File: src/rtl/fwnoc_tgen_pkg.sv
// fwnoc_tgen_pkg: flit field layout, mode/state encodings, LFSR constants and node-id helper for fwnoc_tgen
package fwnoc_tgen_pkg;
  localparam int FLD_W = 8;
  localparam int IDX_W = 16;
  localparam int HDR_DX_LSB = 0;
  localparam int HDR_DY_LSB = 8;
  localparam int HDR_LEN_LSB = 16;
  localparam int SRC_LSB = 24;
  localparam int PAY_SEQ_LSB = 16;
  localparam int PAY_IDX_LSB = 0;
  localparam logic [15:0] LFSR_SEED = 16'hACE1;
  localparam logic [15:0] LFSR_TAPS = 16'hB400;
  typedef enum logic [1:0] {MODE_FIXED, MODE_RR, MODE_RAND, MODE_RSVD} mode_e;
  typedef enum logic [1:0] {G_IDLE, G_HDR, G_PAY, G_GAP} gen_state_e;
  typedef enum logic {C_HDR, C_PAY} chk_state_e;
  function automatic int node_id(int x, int y, int y_size);
    return x * y_size + y;
  endfunction
  function automatic logic [15:0] lfsr_next(logic [15:0] s);
    return {1'b0, s[15:1]} ^ (s[0] ? LFSR_TAPS : 16'h0);
  endfunction
endpackage

File: src/rtl/fwnoc_tgen_if.sv
// fwnoc_tgen_if: valid/ready flit channel (dat, valid, ready) with master (sender) and slave (receiver) modports
interface fwnoc_tgen_if #(parameter int DATA_WIDTH = 32) ();
  logic [DATA_WIDTH-1:0] dat;
  logic valid;
  logic ready;
  modport master (output dat, output valid, input ready);
  modport slave (input dat, input valid, output ready);
endinterface

File: src/rtl/fwnoc_tgen_chk.sv
// fwnoc_tgen_chk: rx packet checker; ports clock/reset/cfg_rx_throttle in, rx slave channel, rx_pkts/err_cnt out
module fwnoc_tgen_chk
  import fwnoc_tgen_pkg::*;
#(
  parameter int MY_X = 0,
  parameter int MY_Y = 0,
  parameter int CNT_W = 32
) (
  input  logic clock,
  input  logic reset,
  input  logic cfg_rx_throttle,
  fwnoc_tgen_if.slave rx,
  output logic [CNT_W-1:0] rx_pkts,
  output logic [CNT_W-1:0] err_cnt
);
  chk_state_e state, state_nx;
  logic [7:0] src, len, n;
  logic [15:0] exp_idx;
  logic [31:0] d;
  logic [1:0] errs;
  logic fire, last;
  always_comb begin
    d = rx.dat[31:0];
    fire = rx.valid && rx.ready;
    errs = state == C_HDR
      ? 2'(d[HDR_DX_LSB +: FLD_W] != 8'(MY_X) || d[HDR_DY_LSB +: FLD_W] != 8'(MY_Y))
      : 2'(d[SRC_LSB +: FLD_W] != src) + 2'(d[PAY_IDX_LSB +: IDX_W] != exp_idx);
    last = state == C_HDR ? d[HDR_LEN_LSB +: FLD_W] == 8'd0 : n == len - 8'd1;
    state_nx = !fire ? state : last ? C_HDR : C_PAY;
  end
  always_ff @(posedge clock) begin
    if (reset) begin
      state <= C_HDR;
      rx.ready <= 1'b0;
      rx_pkts <= '0;
      err_cnt <= '0;
      src <= '0;
      len <= '0;
      n <= '0;
      exp_idx <= '0;
    end else begin
      state <= state_nx;
      rx.ready <= cfg_rx_throttle ? !rx.ready : 1'b1;
      if (fire) begin
        err_cnt <= err_cnt + CNT_W'(errs);
        if (last) rx_pkts <= rx_pkts + 1'b1;
        if (state == C_HDR) begin
          src <= d[SRC_LSB +: FLD_W];
          len <= d[HDR_LEN_LSB +: FLD_W];
          n <= '0;
          exp_idx <= '0;
        end else begin
          n <= n + 8'd1;
          exp_idx <= d[PAY_IDX_LSB +: IDX_W] + 16'd1;
        end
      end
    end
  end
endmodule

File: src/rtl/fwnoc_tgen.sv
// fwnoc_tgen: per-node NoC traffic generator+checker; clock/reset/cfg_* in, tx master and rx slave channels, busy and tx/rx/err counters out
module fwnoc_tgen
  import fwnoc_tgen_pkg::*;
#(
  parameter int DATA_WIDTH = 32,
  parameter int X_SIZE = 2,
  parameter int Y_SIZE = 2,
  parameter int MY_X = 0,
  parameter int MY_Y = 0,
  parameter int CNT_W = 32
) (
  input  logic clock,
  input  logic reset,
  input  logic cfg_start,
  input  logic cfg_stop,
  input  logic [1:0] cfg_mode,
  input  logic [7:0] cfg_dst_x,
  input  logic [7:0] cfg_dst_y,
  input  logic [7:0] cfg_len,
  input  logic [7:0] cfg_gap,
  input  logic [CNT_W-1:0] cfg_count,
  input  logic cfg_rx_throttle,
  fwnoc_tgen_if.master tx,
  fwnoc_tgen_if.slave rx,
  output logic busy,
  output logic [CNT_W-1:0] tx_pkts,
  output logic [CNT_W-1:0] rx_pkts,
  output logic [CNT_W-1:0] err_cnt
);
  localparam int N = X_SIZE * Y_SIZE;
  localparam int IW = N > 1 ? $clog2(N) : 1;
  localparam logic [15:0] NK = 16'(N);
  localparam logic [15:0] YK = 16'(Y_SIZE);
  localparam logic [15:0] SELF = 16'(node_id(MY_X, MY_Y, Y_SIZE));
  localparam logic [7:0] SRC = 8'(node_id(MY_X, MY_Y, Y_SIZE));
  gen_state_e state, state_nx;
  logic [7:0] dst_x, dst_y, len, idx, gap_cnt, nx_x, nx_y;
  logic [15:0] lfsr, rr_idx, rr_inc, rr_nx, k_rr, k_rnd, k;
  logic [CNT_W-1:0] run_cnt;
  logic [31:0] w;
  logic stop_q, fire, done, run_end, enter_hdr, halt;
  always_comb begin
    fire = tx.valid && tx.ready;
    done = fire && (state == G_HDR ? len == 8'd0 : idx == len - 8'd1);
    halt = stop_q || cfg_stop;
    run_end = halt || (cfg_count != '0 && run_cnt + 1'b1 == cfg_count);
    rr_inc = rr_idx + 16'd1 == NK ? 16'd0 : rr_idx + 16'd1;
    k_rr = rr_idx == SELF ? rr_inc : rr_idx;
    rr_nx = k_rr + 16'd1 == NK ? 16'd0 : k_rr + 16'd1;
    k_rnd = 16'(lfsr[IW-1:0]);
    k_rnd = k_rnd >= NK ? k_rnd - NK : k_rnd;
    k = cfg_mode == MODE_RR ? k_rr : k_rnd;
    nx_x = cfg_mode == MODE_RR || cfg_mode == MODE_RAND ? 8'(k / YK) : cfg_dst_x;
    nx_y = cfg_mode == MODE_RR || cfg_mode == MODE_RAND ? 8'(k % YK) : cfg_dst_y;
    state_nx = state;
    enter_hdr = 1'b0;
    case (state)
      G_IDLE: begin
        enter_hdr = cfg_start && !cfg_stop;
        state_nx = enter_hdr ? G_HDR : G_IDLE;
      end
      G_GAP: begin
        enter_hdr = !halt && gap_cnt == 8'd1;
        state_nx = halt ? G_IDLE : enter_hdr ? G_HDR : G_GAP;
      end
      default: begin
        enter_hdr = done && !run_end && cfg_gap == 8'd0;
        state_nx = done ? (run_end ? G_IDLE : cfg_gap != 8'd0 ? G_GAP : G_HDR)
                 : fire ? G_PAY : state;
      end
    endcase
    w = '0;
    if (state == G_HDR) begin
      w[HDR_DX_LSB +: FLD_W] = dst_x;
      w[HDR_DY_LSB +: FLD_W] = dst_y;
      w[HDR_LEN_LSB +: FLD_W] = len;
      w[SRC_LSB +: FLD_W] = SRC;
    end else if (state == G_PAY) begin
      w[PAY_IDX_LSB +: IDX_W] = 16'(idx);
      w[PAY_SEQ_LSB +: FLD_W] = tx_pkts[7:0];
      w[SRC_LSB +: FLD_W] = SRC;
    end
  end
  assign tx.dat = DATA_WIDTH'(w);
  assign tx.valid = state == G_HDR || state == G_PAY;
  assign busy = state != G_IDLE;
  always_ff @(posedge clock) begin
    if (reset) begin
      state <= G_IDLE;
      lfsr <= LFSR_SEED;
      rr_idx <= '0;
      tx_pkts <= '0;
      run_cnt <= '0;
      stop_q <= 1'b0;
      dst_x <= '0;
      dst_y <= '0;
      len <= '0;
      idx <= '0;
      gap_cnt <= '0;
    end else begin
      state <= state_nx;
      stop_q <= state_nx != G_IDLE && halt;
      run_cnt <= state == G_IDLE ? '0 : done ? run_cnt + 1'b1 : run_cnt;
      if (done) tx_pkts <= tx_pkts + 1'b1;
      idx <= state == G_HDR ? '0 : fire ? idx + 8'd1 : idx;
      gap_cnt <= done ? cfg_gap : state == G_GAP ? gap_cnt - 8'd1 : gap_cnt;
      if (enter_hdr) begin
        dst_x <= nx_x;
        dst_y <= nx_y;
        len <= cfg_len;
        lfsr <= lfsr_next(lfsr);
        if (cfg_mode == MODE_RR) rr_idx <= rr_nx;
      end
    end
  end
  fwnoc_tgen_chk #(.MY_X(MY_X), .MY_Y(MY_Y), .CNT_W(CNT_W)) u_chk (
    .clock(clock),
    .reset(reset),
    .cfg_rx_throttle(cfg_rx_throttle),
    .rx(rx),
    .rx_pkts(rx_pkts),
    .err_cnt(err_cnt)
  );
endmodule

File: src/flat_wrapper.sv
// flat-port wrapper written by rule: the top's interface ports become plain ports
module fwnoc_tgen_flat import fwnoc_tgen_pkg::*;
#(
  parameter int DATA_WIDTH = 32,
  parameter int X_SIZE = 2,
  parameter int Y_SIZE = 2,
  parameter int MY_X = 0,
  parameter int MY_Y = 0,
  parameter int CNT_W = 32
)
  (clock, reset, cfg_start, cfg_stop, cfg_mode, cfg_dst_x, cfg_dst_y, cfg_len, cfg_gap, cfg_count, cfg_rx_throttle, busy, tx_pkts, rx_pkts, err_cnt, tx_dat, tx_valid, tx_ready, rx_dat, rx_valid, rx_ready);
  fwnoc_tgen_if #(.DATA_WIDTH(DATA_WIDTH)) tx_i ();
  fwnoc_tgen_if #(.DATA_WIDTH(DATA_WIDTH)) rx_i ();
  input  logic clock;
  input  logic reset;
  input  logic cfg_start;
  input  logic cfg_stop;
  input  logic [1:0] cfg_mode;
  input  logic [7:0] cfg_dst_x;
  input  logic [7:0] cfg_dst_y;
  input  logic [7:0] cfg_len;
  input  logic [7:0] cfg_gap;
  input  logic [CNT_W-1:0] cfg_count;
  input  logic cfg_rx_throttle;
  output logic busy;
  output logic [CNT_W-1:0] tx_pkts;
  output logic [CNT_W-1:0] rx_pkts;
  output logic [CNT_W-1:0] err_cnt;
  output wire logic [$bits(tx_i.dat)-1:0] tx_dat;
  output wire logic [$bits(tx_i.valid)-1:0] tx_valid;
  input wire logic [$bits(tx_i.ready)-1:0] tx_ready;
  input wire logic [$bits(rx_i.dat)-1:0] rx_dat;
  input wire logic [$bits(rx_i.valid)-1:0] rx_valid;
  output wire logic [$bits(rx_i.ready)-1:0] rx_ready;
  assign tx_dat = tx_i.dat;
  assign tx_valid = tx_i.valid;
  assign tx_i.ready = tx_ready;
  assign rx_i.dat = rx_dat;
  assign rx_i.valid = rx_valid;
  assign rx_ready = rx_i.ready;
  fwnoc_tgen #(.DATA_WIDTH(DATA_WIDTH), .X_SIZE(X_SIZE), .Y_SIZE(Y_SIZE), .MY_X(MY_X), .MY_Y(MY_Y), .CNT_W(CNT_W)) u_core (.clock(clock), .reset(reset), .cfg_start(cfg_start), .cfg_stop(cfg_stop), .cfg_mode(cfg_mode), .cfg_dst_x(cfg_dst_x), .cfg_dst_y(cfg_dst_y), .cfg_len(cfg_len), .cfg_gap(cfg_gap), .cfg_count(cfg_count), .cfg_rx_throttle(cfg_rx_throttle), .tx(tx_i), .rx(rx_i), .busy(busy), .tx_pkts(tx_pkts), .rx_pkts(rx_pkts), .err_cnt(err_cnt));
endmodule
File: config.mk
export PLATFORM = asap7
export DESIGN_NAME = fwnoc_tgen_flat
export DESIGN_NICKNAME = d
export VERILOG_FILES = /design/src/rtl/fwnoc_tgen_pkg.sv /design/src/rtl/fwnoc_tgen_if.sv /design/src/rtl/fwnoc_tgen_chk.sv /design/src/rtl/fwnoc_tgen.sv /design/src/flat_wrapper.sv
export SDC_FILE = /design/constraint.sdc
export NUM_CORES = 1
export LEC_CHECK = 0
export ABC_AREA = 1
export BUFFER_PORTS_ARGS = -buffer_cell BUFx3_ASAP7_75t_R
export CAP_MARGIN = 20
export CORE_ASPECT_RATIO = 0.8
export CORE_MARGIN = 1.5
export CORE_UTILIZATION = 40
export CORNER = WC
export DETAILED_ROUTE_END_ITERATION = 16
export PLACE_DENSITY = 0.69
export RECOVER_POWER = 50
export SLEW_MARGIN = 5
export SYNTH_ARGS = -nofsm -noshare
export SYNTH_HDL_FRONTEND = slang
export SYNTH_HIERARCHICAL = 1
export SYNTH_MINIMUM_KEEP_SIZE = 0
export SYNTH_SLANG_ARGS = --single-unit
File: constraint.sdc
# times in ps, capacitances in fF
create_clock -name clock -period 668 [get_ports clock]
set_input_delay 133.6 -clock clock [delete_from_list [all_inputs] [get_ports clock]]
set_output_delay 133.6 -clock clock [all_outputs]
set_load 5 [all_outputs]
==> impl_metrics.toml, run 1 <==
[logic_synthesis]
post_synth_xor_area_fraction = 0.0878
syn_avg_cell_area_um2 = 0.117
netlist_top_cells_area = "DFFHQNx1_ASAP7_75t_R 27%, NAND2x1_ASAP7_75t_R 9.3%, NOR2x1_ASAP7_75t_R 8.4%, AOI21x1_ASAP7_75t_R 7.5%, XOR2x2_ASAP7_75t_R 6.7%"
synth_simple_gate_area_frac = 0.325
synth_comb_area_leader = "simple AND/OR/NAND/NOR gates"
synth_fa_ha_area_frac = 0.000772
synth_seq_area_share = 0.270
postSynthCellCount = 2267
synth_seq_cells = 245
yosysMostFrequentCell = "INVx1_ASAP7_75t_R"
async_flop_share = 0
synthDominantAreaCellType = "DFFHQNx1_ASAP7_75t_R"
synth_compound_area_frac = 0.218
synthDistinctLibCells = 45
synth-warning-count = 34
synthDominantCellAreaShare = 0.270
synth_commonest_cells = "340 x INVx1_ASAP7_75t_R, 282 x NAND2x1_ASAP7_75t_R, 255 x NOR2x1_ASAP7_75t_R"
synthesis.area_um2 = 265
dominantRegCellSynth = "DFFHQNx1_ASAP7_75t_R"

[timing]
fmaxAchievable_mhz = 1470
worst_slew_pin_slew_ps = 214
finalHoldViolCount = 0
slew_headroom = 0.330
timing_max_transition_violations_final = 0
grt_setup_unrepaired = "true"
fin_ws_ps = -11.4
final.min_clock_period_ps = 679
setup_viol = 34
layout_worst_path_cycle_share = 1.02
finalClockSkew_ps = 11.9

[placement]
dp.cells = 2726
portBuffers = 227
detailed_place_hpwl_mm = 4.80
postPlaceCellArea_um2 = 293
dpl_worst_slack_ps = -27.0
place.gp.congestion = 0.590

[setup_path]
critical_path_endpoint_category = "flip-flop"
reg2reg_depth = 18
timing.critical_path.buf_inv = 5
critPathMaxStageDelay_ps = 94
critical_path_required_ps = 760
timing.critical_path.max_delay_family = "simple AND/OR/NAND/NOR gates"
critical_path.reg2reg.endpoint = "u_core/rr_idx[7]$_SDFFE_PP0P_"
highest_fanout_seen_on_the_critical_path = 17
setup.worst_path.end = "u_core/rr_idx[7]$_SDFFE_PP0P_"
critical_path.startpoint = "u_core/run_cnt[2]$_SDFFE_PP0P_"
critical-path-top-cell-by-count = "NAND2x1_ASAP7_75t_R"
worstPathCellList = "BUFx2, INVx1, NAND2x2, NOR2x1, NAND2x1, XOR2x2, XNOR2x2, NAND2x1, INVx1, NAND2x1, NOR2x1, NAND2x1, OAI21x1, OAI21x1, BUFx6f, BUFx12f, NAND3x1, AOI21x1"
critical_path_depth = 18
worst_setup_path_start_kind = "flip-flop"
rrSetupSlack_ps = -11
cp.arrival_ps = 771
kind_of_critical_path = "flip-flop to flip-flop"
critPathSlowestCell = "DFFHQNx1_ASAP7_75t_R"
launching_point_of_the_worst_reg2reg_path = "u_core/run_cnt[2]$_SDFFE_PP0P_"

[cells_and_area]
drive_above_1_share = 0.311
finish.utilization = 0.465
syn_to_final_growth_pct = 14.5
instances_no_fill = 2787
final_nets = 2672
stdcell_area_um2 = 303
antenna_cells = 0

[routing]
detailroute.via_count = 19556
drt-total-wl_mm = 6.09
firstDrtPassIters = 4
m4WireLength_um = 513
drt_first_iter_violations = 297
route.layer.m2.wl_mm = 2.54
antenna_left = 0
remaining_drc_errors = 0
via_per_inst = 7.02
avgRoutedWirePerCell_um = 2.18
routed_length_on_m3_mm = 2.84

[die]
row_count = 84
floorplan.initialDensity = 0.406
dieArea_um2 = 826
core_um2 = 652
fp.dieW_um = 31.8
chipHeight_um = 26.0
ioPinCount = 236

[grt]
global_route.overflow_total = 0
wire_length_of_the_first_global_routing_pass_mm = 9.43
overall_track_demand_over_capacity_in_global_routing = 0.0864
grt_start_max_net_pins = 45
via_count_of_the_first_global_routing_pass = 18262

[clock_network]
cts_buffer_depth = 3
clk_pin_slew_ps = 23
cts_hold_buf = 0
clock_tree.htree_level_count = 1
insertion_delay_to_the_later_sink_of_the_worst_skew_pair_ps = 126
tritoncts = "built"
cts_inserted_buffers = 17
cts_num_sinks = 245
ctsRootBufferMaster = "BUFx8_ASAP7_75t_R"

[outcome]
status = "finished, violations left"
violations = "setup timing"

[power]
report.power.total_mw = 0.773
combinational_power_share = 0.173
p_leak_nw = 3950
power.clock.fraction = 0.362
power-per-cell-area_nw_per_um2 = 2550
power_switching_mw = 0.216
internal-power_mw = 0.553
sw_frac_of_total = 0.279
power_frac_seq = 0.465
ir_worst_vdd_v = 0.00159

[min_path]
hold-path-cell-count = 2
hold_path_class = "input pin to flip-flop"

[job]
cap_viol_max_count = 0
## layer usage
metal	GRT usage	vias to the layer above	part of all wire
M7	0	-	0
M6	0	0	0
M5	0.0153	0	0.032
M4	0.0209	196	0.084
M3	0.170	961	0.47
M2	0.213	10596	0.42
M1	-	7803	-
## layout make-up
cell class                      count  area [um^2]
Clock buffer                       22         5.64
Clock inverter                      7         1.01
Fill cell                        3300          349
Inverter                          348         15.4
Multi-Input combinational cell   1542          168
Sequential cell                   245         71.4
Tap cell                          211         6.15
Tie cell                            8        0.350
Timing Repair Buffer              404         34.5
## how the worst min path moves through the flow
stage,endpoint,startpoint,slack (ps)
finish,u_core/u_chk/rx.ready$_SDFF_PP0_,cfg_rx_throttle,21
floorplan,u_core/lfsr[6]$_SDFFE_PP1P_,u_core/lfsr[6]$_SDFFE_PP1P_,74
CTS,u_core/u_chk/rx.ready$_SDFF_PP0_,cfg_rx_throttle,16
detailed placement,u_core/u_chk/err_cnt[27]$_SDFFE_PP0P_,u_core/u_chk/err_cnt[27]$_SDFFE_PP0P_,78
global placement,u_core/lfsr[6]$_SDFFE_PP1P_,u_core/lfsr[6]$_SDFFE_PP1P_,76
global route,u_core/u_chk/rx.ready$_SDFF_PP0_,cfg_rx_throttle,14
## state kept, by name (all words and copies together), names as in the netlist, 16 cells and up
signal	count
u_core/tx_pkts	32
u_core/u_chk/err_cnt	32
u_core/lfsr	16
u_core/run_cnt	32
u_core/u_chk/rx_pkts	32
u_core/u_chk/exp_idx	16
u_core/rr_idx	16
## power by group through the flow
stage	Combinational (mW)	Sequential, mW	Clock (mW)
after CTS	0.131	0.360	0.283
after detailed placement	0.128	0.371	0
final	0.134	0.359	0.280
after global routing	0.140	0.360	0.293
after global placement	0.127	0.371	0
after floorplan	0.100	0.370	0
## cells in the final DEF, fill, tap and decap left out, types with 22 or more instances in the layout
cell type             instances
NOR2x1_ASAP7_75t_R          249
XOR2x2_ASAP7_75t_R          111
OA21x2_ASAP7_75t_R           64
XNOR2x2_ASAP7_75t_R          23
BUFx3_ASAP7_75t_R           156
OA211x2_ASAP7_75t_R          35
AOI21x1_ASAP7_75t_R         169
NAND3x1_ASAP7_75t_R          60
AO21x1_ASAP7_75t_R           75
BUFx2_ASAP7_75t_R           220
INVx1_ASAP7_75t_R           337
AND4x1_ASAP7_75t_R           27
NAND2x1_ASAP7_75t_R         272
DFFHQNx1_ASAP7_75t_R        245
OAI21x1_ASAP7_75t_R         132
OR3x1_ASAP7_75t_R            22
AND3x1_ASAP7_75t_R           95
AND2x2_ASAP7_75t_R           65
## what timing repair did
item | CTS | global route
pin swaps | 9 | 8
setup buffers | 9 | 19
resized for setup | 21 | 31
gates cloned | 2 | 2
setup endpoints to repair | 61 | 97
## per-stage QoR
stage | hold slack, ps | setup TNS [ps]
floorplan | 74.3 | -1543
global placement | 76.2 | -1264
detailed placement | 78.1 | -1025
CTS | 15.6 | -38.4
global route | 13.8 | -1716
finish | 21.2 | -217
## kinds of logic after synthesis
logic type | after synthesis
other | 1
AOI/OAI and AO/OA | 515
xor gates and xnor gates | 144
adders and majority gates | 1
DFF | 245
and+or+nand+nor | 882
buffers and inverters | 479
No activity file was read; power rests on OpenSTA's default activity.
==> run 2: changes to the inputs <==
--- a/config.mk
+++ b/config.mk
@@ -10,10 +10,10 @@
 export CAP_MARGIN = 20
 export CORE_ASPECT_RATIO = 0.8
 export CORE_MARGIN = 1.5
-export CORE_UTILIZATION = 40
+export CORE_UTILIZATION = 50
 export CORNER = WC
 export DETAILED_ROUTE_END_ITERATION = 16
-export PLACE_DENSITY = 0.69
+export PLACE_DENSITY = 0.77
 export RECOVER_POWER = 50
 export SLEW_MARGIN = 5
 export SYNTH_ARGS = -nofsm -noshare
==> run 2 against run 1 <==
Die area fell by 18%. Critical path type unchanged. Via count rose by 1.7%. The flow still finishes with violations (setup timing). Critical path depth rose by 1. Global-route usage rose by 1.5 points. Critical endpoint is now u_core/dst_y[0]$_SDFFE_PP0P_. Clock skew rose by 1.8 ps. Sequential share of layout area barely moved. Maximum frequency barely moved.
==> impl_metrics.toml, run 2 (synthesis results as in run 1) <==
[setup_path]
highest_fanout_seen_on_the_critical_path = 8
cp.arrival_ps = 775
critical_path_endpoint_category = "flip-flop"
worst_setup_path_start_kind = "flip-flop"
kind_of_critical_path = "flip-flop to flip-flop"
critical_path_required_ps = 764

[timing]
final.min_clock_period_ps = 679
finalClockSkew_ps = 13.7
fmaxAchievable_mhz = 1470
timing_max_transition_violations_final = 0
hold-worst-slack_ps = 22.5
grt_setup_unrepaired = "true"
setup_viol = 46
slew_headroom = 0.266
worst_slew_pin_slew_ps = 235
layout_worst_path_cycle_share = 1.02
finalHoldViolCount = 0
fin_ws_ps = -11.3

[grt]
global_route.overflow_total = 0
overall_track_demand_over_capacity_in_global_routing = 0.101
wire_length_of_the_first_global_routing_pass_mm = 9.24
grt_start_max_net_pins = 64
via_count_of_the_first_global_routing_pass = 18514

[clock_network]
tritoncts = "built"
clock_tree.htree_level_count = 1
insertion_delay_to_the_later_sink_of_the_worst_skew_pair_ps = 127
cts_inserted_buffers = 16
clk_pin_slew_ps = 23
ctsRootBufferMaster = "BUFx8_ASAP7_75t_R"
cts_buffer_depth = 3
cts_num_sinks = 245

[cells_and_area]
stdcell_area_um2 = 303
mostFrequentLayoutCell = "INVx1_ASAP7_75t_R"
antenna_cells = 0
final.fill_count = 2675
syn_to_final_growth_pct = 14.7
drive_above_1_share = 0.313
final_nets = 2697
mostFrequentLayoutCells = "338 x INVx1_ASAP7_75t_R, 278 x NAND2x1_ASAP7_75t_R, 262 x BUFx2_ASAP7_75t_R"
instances_no_fill = 2787

[die]
fp.dieW_um = 28.7
dieArea_um2 = 677
core_um2 = 521
floorplan.initialDensity = 0.508
row_count = 75
ioPinCount = 236
chipHeight_um = 23.6

[power]
ir_worst_vdd_v = 0.00158
power-per-cell-area_nw_per_um2 = 2520
p_leak_nw = 3970

[routing]
drt-total-wl_mm = 5.88
detailroute.via_count = 19879
drt_first_iter_violations = 383
via_per_inst = 7.13
firstDrtPassIters = 4
antenna_left = 0
remaining_drc_errors = 0
avgRoutedWirePerCell_um = 2.11

[placement]
dpl_worst_slack_ps = -16.1
postPlaceCellArea_um2 = 293
portBuffers = 227
dp.cells = 2723
detailed_place_hpwl_mm = 4.56
place.gp.congestion = 0.583

[job]
cap_viol_max_count = 0

[outcome]
status = "finished, violations left"
violations = "setup timing"

[min_path]
hold_path_class = "input pin to flip-flop"
run 2: path summary, 6_finish.rpt:
kind	startpoint	end	slack [ps]	depth (start not counted)
worst max-delay path	u_core/run_cnt[4]$_SDFFE_PP0P_	u_core/dst_y[0]$_SDFFE_PP0P_	-11	19
worst min register to register	u_core/lfsr[10]$_SDFFE_PP1P_	u_core/lfsr[9]$_SDFFE_PP0P_	71	1
worst max register to register	u_core/run_cnt[4]$_SDFFE_PP0P_	u_core/dst_y[0]$_SDFFE_PP0P_	-11	19
worst min-delay path	cfg_rx_throttle	u_core/u_chk/rx.ready$_SDFF_PP0_	22	2
run 2: cell type report:
type / count / area (um^2) / area share
clock buffers: 22 / 5.58 / 0.0184
clock inverters: 4 / 0.656 / 0.00216
inverters: 348 / 15.4 / 0.0508
multi-input cells: 1542 / 168 / 0.553
flip-flops and latches: 245 / 71.4 / 0.235
well taps: 188 / 5.48 / 0.0181
tie cells: 8 / 0.350 / 0.00115
repair buffers: 430 / 36.6 / 0.121
run 2: where the power goes:
part | total, mW | switching (mW) | internal [mW]
sequential | 0.359 | 0.00616 | 0.352
clock | 0.269 | 0.129 | 0.140
combinational | 0.136 | 0.0729 | 0.0595
total | 0.763 | 0.208 | 0.552
run 2: per-stage QoR:
stage / utilization / power (mW) / setup TNS (ps)
CTS: 0.579 / 0.762 / -11.7
detailed placement: 0.564 / 0.499 / -597
finish: 0.583 / 0.763 / -225
global placement: 0.564 / 0.498 / -158
floorplan: - / 0.470 / -1543
global route: 0.583 / 0.782 / -1730
run 2: layer usage:
layer | GRT usage | wire length (um)
M6 | 0 | 0
M2 | 0.246 | 2350
M4 | 0.0211 | 518
M3 | 0.206 | 2840
M7 | 0 | 0
M5 | 0.0180 | 181
run 2: repair_timing:
| item | CTS | global route |
|---|---|---|
| hold buffers | 0 | 0 |
| gates cloned | 3 | 2 |
| endpoints found under the setup margin | 66 | 77 |
| pin swaps | 9 | 15 |
| setup buffers | 11 | 22 |
| gates resized for setup | 22 | 30 |
run 2: worst max-delay path, cell delays in order (launching register included):
cell	delay, ps
DFFHQNx1_ASAP7_75t_R	106
NOR2x2_ASAP7_75t_R	41
BUFx2_ASAP7_75t_R	38
BUFx2_ASAP7_75t_R	28
NAND2x1_ASAP7_75t_R	26
NAND2x1_ASAP7_75t_R	23
BUFx2_ASAP7_75t_R	35
XOR2x2_ASAP7_75t_R	51
NAND2x1_ASAP7_75t_R	16
NOR2x1_ASAP7_75t_R	21
NAND2x1_ASAP7_75t_R	18
NOR2x1_ASAP7_75t_R	26
NAND2x1_ASAP7_75t_R	22
NOR2x1_ASAP7_75t_R	23
AOI21x1_ASAP7_75t_R	19
AOI21x1_ASAP7_75t_R	22
BUFx6f_ASAP7_75t_R	42
BUFx12f_ASAP7_75t_R	38
OAI21x1_ASAP7_75t_R	18
AOI21x1_ASAP7_75t_R	29
==> run 3: changes to the inputs <==
--- a/config.mk
+++ b/config.mk
@@ -13,11 +13,10 @@
 export CORE_UTILIZATION = 50
 export CORNER = WC
 export DETAILED_ROUTE_END_ITERATION = 16
-export PLACE_DENSITY = 0.77
+export PLACE_DENSITY = 0.78
 export RECOVER_POWER = 50
+export SKIP_LAST_GASP = 1
 export SLEW_MARGIN = 5
 export SYNTH_ARGS = -nofsm -noshare
 export SYNTH_HDL_FRONTEND = slang
-export SYNTH_HIERARCHICAL = 1
-export SYNTH_MINIMUM_KEEP_SIZE = 0
 export SYNTH_SLANG_ARGS = --single-unit
==> run 3 against run 2 <==
The run still ends with setup timing unresolved. Die area decreased by 7.0%. Via count decreased by 3.6%. Sequential cell count unchanged. Clock skew decreased by 0.18 ps. Area after synthesis decreased by 7.9%. Cell area decreased by 5.3%.
==> impl_metrics.toml, run 3 <==
[timing]
worst_slew_pin_slew_ps = 232
slew_headroom = 0.275
finalClockSkew_ps = 13.5
grt_setup_unrepaired = "true"
setup_viol = 58
fmaxAchievable_mhz = 1380
layout_worst_path_cycle_share = 1.08
hold-worst-slack_ps = 25.3
timing_max_transition_violations_final = 0
finalHoldViolCount = 0
fin_ws_ps = -54.4
final.min_clock_period_ps = 722

[cells_and_area]
drive_above_1_share = 0.351
final.fill_count = 2427
syn_to_final_growth_pct = 18.0
final_nets = 2574
antenna_cells = 0
mostFrequentLayoutCells = "291 x INVx1_ASAP7_75t_R, 281 x BUFx2_ASAP7_75t_R, 245 x DFFHQNx1_ASAP7_75t_R"
mostFrequentLayoutCell = "INVx1_ASAP7_75t_R"
finish.utilization = 0.600
stdcell_area_um2 = 287

[min_path]
hold-path-cell-count = 2
hold_path_class = "input pin to flip-flop"

[clock_network]
cts_hold_buf = 0
cts_buffer_depth = 3
cts_inserted_buffers = 16
clk_pin_slew_ps = 25
insertion_delay_to_the_later_sink_of_the_worst_skew_pair_ps = 122
ctsRootBufferMaster = "BUFx8_ASAP7_75t_R"
tritoncts = "built"
cts_num_sinks = 245
clock_tree.htree_level_count = 1

[power]
power.clock.fraction = 0.385
sw_frac_of_total = 0.250
ir_worst_vdd_v = 0.00155
combinational_power_share = 0.153
power-per-cell-area_nw_per_um2 = 2710
p_leak_nw = 3960
power_frac_seq = 0.462
power_switching_mw = 0.195
internal-power_mw = 0.580

[setup_path]
highest_fanout_seen_on_the_critical_path = 5
worstPathCellList = "NOR2x2, NAND2x2, NOR2x2, NAND2x2, INVx3, NAND2x2, NAND2x1, BUFx3, XOR2x2, NAND2x1, NOR2x1, NAND2x1, NOR3x1, AOI21x1, NAND3x1, AOI21x1, BUFx3, NAND2x1, AOI21x1"
critical_path_endpoint_category = "flip-flop"
critPathSlowestCell = "DFFHQNx1_ASAP7_75t_R"
worst_setup_path_start_kind = "flip-flop"
critPathMaxStageDelay_ps = 92
critical_path_required_ps = 763
cp.arrival_ps = 817
kind_of_critical_path = "flip-flop to flip-flop"
critical-path-top-cell-by-count = "NAND2x1_ASAP7_75t_R"
reg2reg_depth = 19

[routing]
avgRoutedWirePerCell_um = 2.18
detailroute.via_count = 19169
firstDrtPassIters = 4
drt_first_iter_violations = 307
antenna_left = 0
drt-total-wl_mm = 5.73
routed_length_on_m3_mm = 2.68
via_per_inst = 7.31
m4WireLength_um = 701
remaining_drc_errors = 0
route.layer.m2.wl_mm = 2.16

[logic_synthesis]
netlist_top_cells_area = "DFFHQNx1_ASAP7_75t_R 29%, NOR2x1_ASAP7_75t_R 9.1%, NAND2x1_ASAP7_75t_R 8.1%, XOR2x2_ASAP7_75t_R 7.4%, AOI21x1_ASAP7_75t_R 6.2%"
dominantRegCellSynth = "DFFHQNx1_ASAP7_75t_R"
postSynthCellCount = 2082
synthDominantCellAreaShare = 0.293
async_flop_share = 0
synthDominantAreaCellType = "DFFHQNx1_ASAP7_75t_R"
synth_seq_area_share = 0.293
syn_avg_cell_area_um2 = 0.117
synth_seq_cells = 245
synthDistinctLibCells = 39
synthesis.area_um2 = 244
synth_commonest_cells = "295 x INVx1_ASAP7_75t_R, 253 x NOR2x1_ASAP7_75t_R, 245 x DFFHQNx1_ASAP7_75t_R"
synth-warning-count = 1
yosysMostFrequentCell = "INVx1_ASAP7_75t_R"

[die]
floorplan.initialDensity = 0.509
row_count = 72
ioPinCount = 236
fp.dieW_um = 27.7
chipHeight_um = 22.7
dieArea_um2 = 629
core_um2 = 479

[grt]
wire_length_of_the_first_global_routing_pass_mm = 8.84
grt_start_max_net_pins = 99
overall_track_demand_over_capacity_in_global_routing = 0.106
via_count_of_the_first_global_routing_pass = 17627
global_route.overflow_total = 0

[placement]
place.gp.congestion = 0.608
dpl_worst_slack_ps = -59.8
portBuffers = 227
detailed_place_hpwl_mm = 4.50
postPlaceCellArea_um2 = 276

[outcome]
status = "finished, violations left"
violations = "setup timing"

[job]
cap_viol_max_count = 0
run 3: logic make-up (layout without fill, tap and decap cells):
kind of cell | count (synthesis) | count (layout) | share of synthesized area
AOI/OAI and AO/OA | 481 | 481 | 0.216
DFF | 245 | 245 | 0.293
xor gates and xnor gates | 133 | 133 | 0.0876
buffers and inverters | 401 | 789 | 0.0878
and+or+nand+nor | 820 | 821 | 0.314
other | 1 | 8 | 0.000180
adders and majority gates | 1 | 1 | 0.000838
run 3: layer usage:
metal / share of wire / GRT usage
M2: 0.38 / 0.256
M3: 0.47 / 0.211
M4: 0.12 / 0.0302
M5: 0.032 / 0.0182
M6: 0 / 0
M7: 0 / 0
run 3: cell type report:
type                       count  area, um^2  share of cell area
sequential                   245        71.4               0.249
clock inverter                 3       0.292             0.00101
tap                          144        4.20              0.0146
tie                            8       0.350             0.00122
multi-input combinational   1436         152               0.530
inverter                     297        13.1              0.0457
clock buffer                  25        6.90              0.0240
timing repair buffer         464        38.6               0.134
run 3: power by group through the flow:
| stage | logic, mW | registers, mW | clock network (mW) |
|---|---|---|---|
| global route | 0.125 | 0.360 | 0.314 |
| CTS | 0.118 | 0.360 | 0.303 |
| floorplan | 0.0873 | 0.370 | 0 |
| global placement | 0.114 | 0.371 | 0 |
| finish | 0.119 | 0.360 | 0.300 |
| detailed placement | 0.115 | 0.371 | 0 |
run 3: metrics by stage:
step | instances | power [mW] | TNS, ps
final | 2622 | 0.779 | -2328
after global routing | 2622 | 0.798 | -3668
after CTS | 2606 | 0.781 | -1827
after detailed placement | 2562 | 0.486 | -2658
after global placement | 2562 | 0.484 | -1946
after floorplan | 2089 | 0.457 | -941
run 3: worst paths after layout:
check | start | end | slack, ps
worst max-delay path | u_core.run_cnt[1]$_SDFFE_PP0P_ | u_core.rr_idx[1]$_SDFFE_PP0P_ | -54
worst min-delay path | cfg_rx_throttle | u_core.u_chk.rx.ready$_SDFF_PP0_ | 25
worst max register to register | u_core.run_cnt[1]$_SDFFE_PP0P_ | u_core.rr_idx[1]$_SDFFE_PP0P_ | -54
worst min register to register | u_core.lfsr[5]$_SDFFE_PP1P_ | u_core.lfsr[5]$_SDFFE_PP1P_ | 77
run 3: timing repair:
item	in CTS	in global routing
pin swaps	41	32
setup buffers	12	13
cloned	4	1
endpoints found under the setup margin	60	68
gates resized for setup	39	14
run 3: critical path, delay by kind of cell, from the launching register on:
kind | cells | cell delay, ps
XOR/XNOR | 1 | 41
AND/OR/NAND/NOR | 12 | 355
flip-flops | 1 | 92
AO/OA/AOI/OAI | 3 | 91
buffers and inverters | 3 | 109
